File: src/rtl/riscv_pkg.sv
// Shared RISC-V definitions for the memory stage.
// Contents: major opcodes, load/store funct3 codes, memory-stage FSM state
// encoding and a helper that decides whether a load/store may be issued.
package riscv_pkg;

  localparam logic [6:0] OPC_LOAD   = 7'b0000011;
  localparam logic [6:0] OPC_STORE  = 7'b0100011;
  localparam logic [6:0] OPC_JAL    = 7'b1101111;
  localparam logic [6:0] OPC_JALR   = 7'b1100111;
  localparam logic [6:0] OPC_BRANCH = 7'b1100011;

  // funct3 codes shared by loads and stores (B/H/W), plus unsigned loads
  localparam logic [2:0] F3_B  = 3'b000;
  localparam logic [2:0] F3_H  = 3'b001;
  localparam logic [2:0] F3_W  = 3'b010;
  localparam logic [2:0] F3_BU = 3'b100;
  localparam logic [2:0] F3_HU = 3'b101;

  typedef enum logic {
    ST_IDLE = 1'b0,
    ST_WAIT = 1'b1
  } mem_state_t;

  // True when funct3 is legal for the access kind and the address is
  // naturally aligned for the access size.
  function automatic logic mem_op_ok(input logic       is_load,
                                     input logic [2:0] funct3,
                                     input logic [1:0] addr_lo);
    logic legal;
    logic aligned;
    if (is_load)
      legal = (funct3 == F3_B) || (funct3 == F3_H) || (funct3 == F3_W) ||
              (funct3 == F3_BU) || (funct3 == F3_HU);
    else
      legal = (funct3 == F3_B) || (funct3 == F3_H) || (funct3 == F3_W);
    // funct3[1:0] is the access size for every legal code
    case (funct3[1:0])
      2'b01:   aligned = ~addr_lo[0];
      2'b10:   aligned = (addr_lo == 2'b00);
      default: aligned = 1'b1;
    endcase
    return legal && aligned;
  endfunction

endpackage

File: src/rtl/load_align.sv
// Load data formatter.
// Ports: rdata   - raw 32-bit word returned by data memory
//        addr_lo - byte offset of the access within the word
//        funct3  - load kind (LB/LH/LW/LBU/LHU)
//        result  - lane-selected, sign/zero-extended load value
module load_align
  import riscv_pkg::*;
(
  input  logic [31:0] rdata,
  input  logic [1:0]  addr_lo,
  input  logic [2:0]  funct3,
  output logic [31:0] result
);

  logic [7:0]  byte_sel;
  logic [15:0] half_sel;

  always_comb begin
    case (addr_lo)
      2'b00:   byte_sel = rdata[7:0];
      2'b01:   byte_sel = rdata[15:8];
      2'b10:   byte_sel = rdata[23:16];
      default: byte_sel = rdata[31:24];
    endcase
    half_sel = addr_lo[1] ? rdata[31:16] : rdata[15:0];

    case (funct3)
      F3_B:    result = {{24{byte_sel[7]}}, byte_sel};
      F3_BU:   result = {24'h0, byte_sel};
      F3_H:    result = {{16{half_sel[15]}}, half_sel};
      F3_HU:   result = {16'h0, half_sel};
      default: result = rdata;
    endcase
  end

endmodule

File: src/rtl/mem_stage.sv
// RISC-V memory stage.
// Non-memory results pass to writeback with one cycle of latency. Aligned,
// legal loads/stores issue one data-memory request and stall upstream until
// acknowledged or until TIMEOUT_CYCLES wait cycles elapse without an ack.
// Ports:
//   clk, reset                     - clock, asynchronous active-high reset
//   valid_i, alu_i, pc_next_i,
//   data_i, wbaddr_i, instr_i      - EX-stage result bundle
//   stall_o                        - upstream must hold while high
//   dmem_req_o/we_o/addr_o/
//   wdata_o/be_o                   - data-memory request
//   dmem_rdata_i, dmem_ack_i       - data-memory response
//   wb_en_o, wbaddr_o, wbdata_o,
//   instr_o                        - registered writeback bundle
//   err_o                          - one-cycle error pulse
module mem_stage
  import riscv_pkg::*;
#(
  parameter int TIMEOUT_CYCLES = 16
) (
  input  logic        clk,
  input  logic        reset,
  input  logic        valid_i,
  input  logic [31:0] alu_i,
  input  logic [31:0] pc_next_i,
  input  logic [31:0] data_i,
  input  logic [4:0]  wbaddr_i,
  input  logic [31:0] instr_i,
  output logic        stall_o,
  output logic        dmem_req_o,
  output logic        dmem_we_o,
  output logic [31:0] dmem_addr_o,
  output logic [31:0] dmem_wdata_o,
  output logic [3:0]  dmem_be_o,
  input  logic [31:0] dmem_rdata_i,
  input  logic        dmem_ack_i,
  output logic        wb_en_o,
  output logic [4:0]  wbaddr_o,
  output logic [31:0] wbdata_o,
  output logic [31:0] instr_o,
  output logic        err_o
);

  localparam logic [8:0] TMO_LIMIT = 9'(TIMEOUT_CYCLES);

  mem_state_t  state, state_nxt;

  logic [6:0]  opcode;
  logic [2:0]  funct3;
  logic        is_load, is_store, is_mem, is_link, op_ok;
  logic        start_mem, ack_done, timeout_hit;
  logic [8:0]  cnt_inc;
  logic [3:0]  st_be;
  logic [31:0] st_wdata;
  logic [31:0] ld_data;

  // Transaction context captured on WAIT entry
  logic [7:0]  tmo_cnt;
  logic [2:0]  funct3_q;
  logic [4:0]  rd_q;
  logic [31:0] instr_q;
  logic [1:0]  addr_lo_q;
  logic        is_load_q;

  // ---- Decode of the incoming EX bundle ----
  assign opcode    = instr_i[6:0];
  assign funct3    = instr_i[14:12];
  assign is_load   = (opcode == OPC_LOAD);
  assign is_store  = (opcode == OPC_STORE);
  assign is_mem    = is_load || is_store;
  assign is_link   = (opcode == OPC_JAL) || (opcode == OPC_JALR);
  assign op_ok     = mem_op_ok(is_load, funct3, alu_i[1:0]);
  assign start_mem = (state == ST_IDLE) && valid_i && is_mem && op_ok;

  // Timeout fires on the wait cycle that would bring the count to the limit;
  // an ack in that same cycle takes priority.
  assign cnt_inc     = {1'b0, tmo_cnt} + 9'd1;
  assign ack_done    = (state == ST_WAIT) && dmem_ack_i;
  assign timeout_hit = (state == ST_WAIT) && !dmem_ack_i && (cnt_inc >= TMO_LIMIT);

  // Store lane replication and byte enables
  always_comb begin
    case (funct3[1:0])
      2'b00: begin
        st_wdata = {4{data_i[7:0]}};
        st_be    = 4'b0001 << alu_i[1:0];
      end
      2'b01: begin
        st_wdata = {2{data_i[15:0]}};
        st_be    = alu_i[1] ? 4'b1100 : 4'b0011;
      end
      default: begin
        st_wdata = data_i;
        st_be    = 4'b1111;
      end
    endcase
  end

  load_align u_load_align (
    .rdata   (dmem_rdata_i),
    .addr_lo (addr_lo_q),
    .funct3  (funct3_q),
    .result  (ld_data)
  );

  // ---- FSM: state register ----
  always_ff @(posedge clk or posedge reset) begin
    if (reset) state <= ST_IDLE;
    else       state <= state_nxt;
  end

  // ---- FSM: next state ----
  always_comb begin
    state_nxt = state;
    case (state)
      ST_IDLE: if (start_mem) state_nxt = ST_WAIT;
      ST_WAIT: if (ack_done || timeout_hit) state_nxt = ST_IDLE;
      default: state_nxt = ST_IDLE;
    endcase
  end

  // ---- FSM: outputs (state only, no input path) ----
  always_comb begin
    stall_o = (state == ST_WAIT);
  end

  // ---- Registered request, writeback and error outputs ----
  always_ff @(posedge clk or posedge reset) begin
    if (reset) begin
      dmem_req_o   <= 1'b0;
      dmem_we_o    <= 1'b0;
      dmem_addr_o  <= 32'h0;
      dmem_wdata_o <= 32'h0;
      dmem_be_o    <= 4'h0;
      wb_en_o      <= 1'b0;
      wbaddr_o     <= 5'h0;
      wbdata_o     <= 32'h0;
      instr_o      <= 32'h0;
      err_o        <= 1'b0;
      tmo_cnt      <= 8'h0;
      funct3_q     <= 3'h0;
      rd_q         <= 5'h0;
      instr_q      <= 32'h0;
      addr_lo_q    <= 2'h0;
      is_load_q    <= 1'b0;
    end else begin
      wb_en_o <= 1'b0;
      err_o   <= 1'b0;
      case (state)
        ST_IDLE: begin
          if (valid_i) begin
            if (is_mem) begin
              if (op_ok) begin
                dmem_req_o   <= 1'b1;
                dmem_we_o    <= is_store;
                dmem_addr_o  <= {alu_i[31:2], 2'b00};
                dmem_wdata_o <= is_store ? st_wdata : 32'h0;
                dmem_be_o    <= is_store ? st_be : 4'h0;
                tmo_cnt      <= 8'h0;
                funct3_q     <= funct3;
                rd_q         <= wbaddr_i;
                instr_q      <= instr_i;
                addr_lo_q    <= alu_i[1:0];
                is_load_q    <= is_load;
              end else begin
                err_o <= 1'b1;
              end
            end else begin
              wbdata_o <= is_link ? pc_next_i : alu_i;
              wbaddr_o <= wbaddr_i;
              instr_o  <= instr_i;
              wb_en_o  <= (wbaddr_i != 5'd0) && (opcode != OPC_BRANCH);
            end
          end
        end
        ST_WAIT: begin
          if (dmem_ack_i) begin
            dmem_req_o <= 1'b0;
            wbaddr_o   <= rd_q;
            instr_o    <= instr_q;
            if (is_load_q) wbdata_o <= ld_data;
            wb_en_o    <= is_load_q && (rd_q != 5'd0);
          end else if (timeout_hit) begin
            dmem_req_o <= 1'b0;
            err_o      <= 1'b1;
          end else begin
            tmo_cnt <= tmo_cnt + 8'd1;
          end
        end
        default: ;
      endcase
    end
  end

endmodule

File: config.mk
export PLATFORM = asap7
export DESIGN_NAME = mem_stage
export DESIGN_NICKNAME = d
export VERILOG_FILES = /design/src/rtl/riscv_pkg.sv /design/src/rtl/load_align.sv /design/src/rtl/mem_stage.sv
export SDC_FILE = /design/constraint.sdc
export NUM_CORES = 1
export LEC_CHECK = 0
export BUFFER_PORTS_ARGS = -buffer_cell BUFx2_ASAP7_75t_R
export CAP_MARGIN = 20
export CORE_MARGIN = 2.5
export CORE_UTILIZATION = 56
export CORNER = WC
export CTS_CLUSTER_DIAMETER = 15
export DETAILED_ROUTE_END_ITERATION = 16
export PLACE_DENSITY_LB_ADDON = 0.12
export SETUP_SLACK_MARGIN = 2.0
export SYNTH_ARGS = -nofsm -noshare
export SYNTH_HDL_FRONTEND = slang
export SYNTH_HIERARCHICAL = 1
export SYNTH_MINIMUM_KEEP_SIZE = 0
export SYNTH_SLANG_ARGS = --single-unit
File: constraint.sdc
# times in ps, capacitances in fF
create_clock -name clk -period 1255 [get_ports clk]
set_input_delay 125.5 -clock clk [delete_from_list [all_inputs] [get_ports clk]]
set_output_delay 125.5 -clock clk [all_outputs]
set_load 0.5 [all_outputs]
==> metrics.txt <==
worst skew pair latency=130 ps; Worst R2R Start=stall_o; vias in the first global route=11900; clock sinks=188; final hold violation count=0; worst r2r dst=instr_o[6]; total of max-cap violations=0; Slew @ Worst Pin=274 ps; Setup violations, final=0; post-synthesis cell area=169 µm²; Hold EP=dmem_addr_o[20]; GR Util All Layers=11.0%; IO Pins=311; Seq/Total Area, Yosys=42.2%; Synth cell types=46; first-pass GRT wire length=6980 µm; pin count of the biggest net entering global routing=82; CTS tree=built; DR vias/cell=7.57; drt pass-1 iters=4; CP endpoint kind=flop; Hold Path Class=in -> reg; FFs w/ async S/R, synth=100%; Max Clock Freq=1.31 GHz; relative slew slack=14.4%; Pwr Density=1680 nW/µm²; row count=63; Worst Path Max Fanout=75; Filler Cell Count=1671; setup TNS=0 ps; cts hold-fix bufs=0; r2r setup slk=489 ps; initial core utilization=57.5%; CTS buffer count=17; FF-to-FF path depth=5; CTS root buf=BUFx4; routed wire length=4750 µm; Synth Instances=1246; setup bufs post-CTS=0; status=finished clean; ys flop type=DFFASRHQNx1; fin nets=1797; Layout area overhead=17.7%; Die H=22.4 µm; post-CTS sizing=0; WL/cell=2.69 µm; Cell Area, Placed=192 µm²; minimum clock period=766 ps; Tcrit/Tclk final=61.0%; Die Footprint=500 µm²; GPL Wtd Cong=0.568; CP Launch Type=flop; port bufs=308; Antenna Cells=0; Power Total=0.334 mW; DRT antenna net count=0; Die X=22.4 µm; CP Data Arrival Time=854 ps; Core ar.=294 µm²; WHS Path Cells=2; hold path start=alu_i[20]; Clock Tree Buf Depth=2; average size of a mapped cell=0.136 µm²; Setup Skew=9.36 ps; via count=13400; count of warnings emitted by yosys=33; Setup CP Type=reg -> reg; H-tree depth=4; DP HPWL=3590 µm; worst vdd ir=0.859 mV; fraction of layout cells with a size suffix above 1=35.3%; Initial DRC Count=351; leakage=1910 nW; RSZ-0062 raised after global routing=no; clock slew at reported path FFs=31 ps; total gr overflow=0; finished layout cell area=199 µm²; drt drc=0; CP Data Required Time=1343 ps; Seq cells post-synth=188; Slew Viols, Final=0
-- per-stage QoR --
step | utilization (%) | setup WS [ps] | instances | hold WS [ps]
floorplan | - | 223 | 1434 | 79.5
global placement | 65.2 | 515 | 1735 | 82.1
detailed placement | 65.2 | 508 | 1735 | 83.5
CTS | 67.6 | 511 | 1767 | 26.5
global route | 67.6 | 467 | 1767 | 20.8
finish | 67.6 | 489 | 1767 | 29.5
-- routing by layer --
metal	vias up	wire length (µm)	GRT usage (%)	share of wire, %
M1	4819	-	-	-
M2	7233	1560	23.3	33
M3	1120	2110	20.2	44
M4	207	723	5.83	15
M5	2	359	5.13	7.6
M6	0	0	0	0
M7	-	0	0	0
-- how the worst max path moves through the flow --
| stage | start | endpoint | slack, ps | cells past startpoint |
|---|---|---|---|---|
| 2_1_floorplan | reset | addr_lo_q[0] | 223 | 1 |
| 3_3_place_gp | instr_i[13] | dmem_addr_o[15] | 515 | 6 |
| 3_5_place_dp | instr_i[13] | dmem_addr_o[16] | 508 | 6 |
| 4_1_cts | stall_o | instr_o[1] | 511 | 5 |
| 5_1_grt | stall_o | instr_o[6] | 467 | 5 |
| 6_report | stall_o | instr_o[6] | 489 | 5 |
-- state kept, by name, summed over array words and instances, names as in the netlist, 4 cells and up --
signal        count
dmem_wdata_o     32
instr_o          32
wbaddr_o          5
wbdata_o         32
dmem_be_o         4
dmem_addr_o      30
rd_q              5
instr_q          30
tmo_cnt           8
-- cells in the mapped netlist, types with 24 or more instances --
cell,number,share of area [%]
INVx1,191,4.9
DFFASRHQNx1,188,42
AO21x1,174,9.0
NAND2x1,76,3.9
BUFx2,75,3.2
AND2x2,62,3.2
BUFx3,58,3.0
AOI21x1,50,3.5
OA21x2,47,2.8
OA211x2,39,2.7
AO32x1,32,2.2
OA31x2,32,4.1
OR5x1,32,2.2
AND3x1,29,1.5
OR3x1,27,1.4
AO21x2,24,1.5
-- area by class of cell --
class | count | area [µm²] | share of cell area [%]
Clock buffer | 17 | 3.37 | 1.69
Clock inverter | 15 | 3.62 | 1.82
Inverter | 192 | 8.54 | 4.30
Multi-Input combinational cell | 719 | 76.4 | 38.5
Sequential cell | 188 | 71.3 | 35.9
Tap cell | 126 | 3.67 | 1.85
Tie cell | 190 | 8.31 | 4.18
Timing Repair Buffer | 320 | 23.5 | 11.8
-- worst max-delay path, cell delays in order, from the launching register on --
cell and delay, ps:
DFFASRHQNx1 95, BUFx5 96, INVx6 114, AND2x2 155, NOR2x2 160, OAI21x1 45
-- cells in the final DEF (no fill, tap or decap), types with 29 or more instances in the layout --
| cell type | synthesis | layout |
|---|---|---|
| BUFx2 | 75 | 314 |
| OA21x2 | 47 | 47 |
| NAND2x1 | 76 | 76 |
| AND2x2 | 62 | 62 |
| INVx1 | 191 | 188 |
| AOI21x1 | 50 | 50 |
| AND3x1 | 29 | 29 |
| OR5x1 | 32 | 32 |
| TIEHIx1 | 1 | 188 |
| AO32x1 | 32 | 32 |
| DFFASRHQNx1 | 188 | 188 |
| AO21x1 | 174 | 174 |
| OA31x2 | 32 | 32 |
| OA211x2 | 39 | 39 |
-- power by group --
group | switching [mW] | internal, mW
clock network | 0.0629 | 0.0522
registers | 0.00596 | 0.123
logic | 0.0437 | 0.0438
total | 0.113 | 0.219
-- cells by family after synthesis --
logic type,share of synthesized area [%]
AOI/OAI and AO/OA,29.6
DFF,42.2
other,0.0518
and+or+nand+nor,15.7
buffers and inverters,12.5
(Power assumes the default switching activity.)
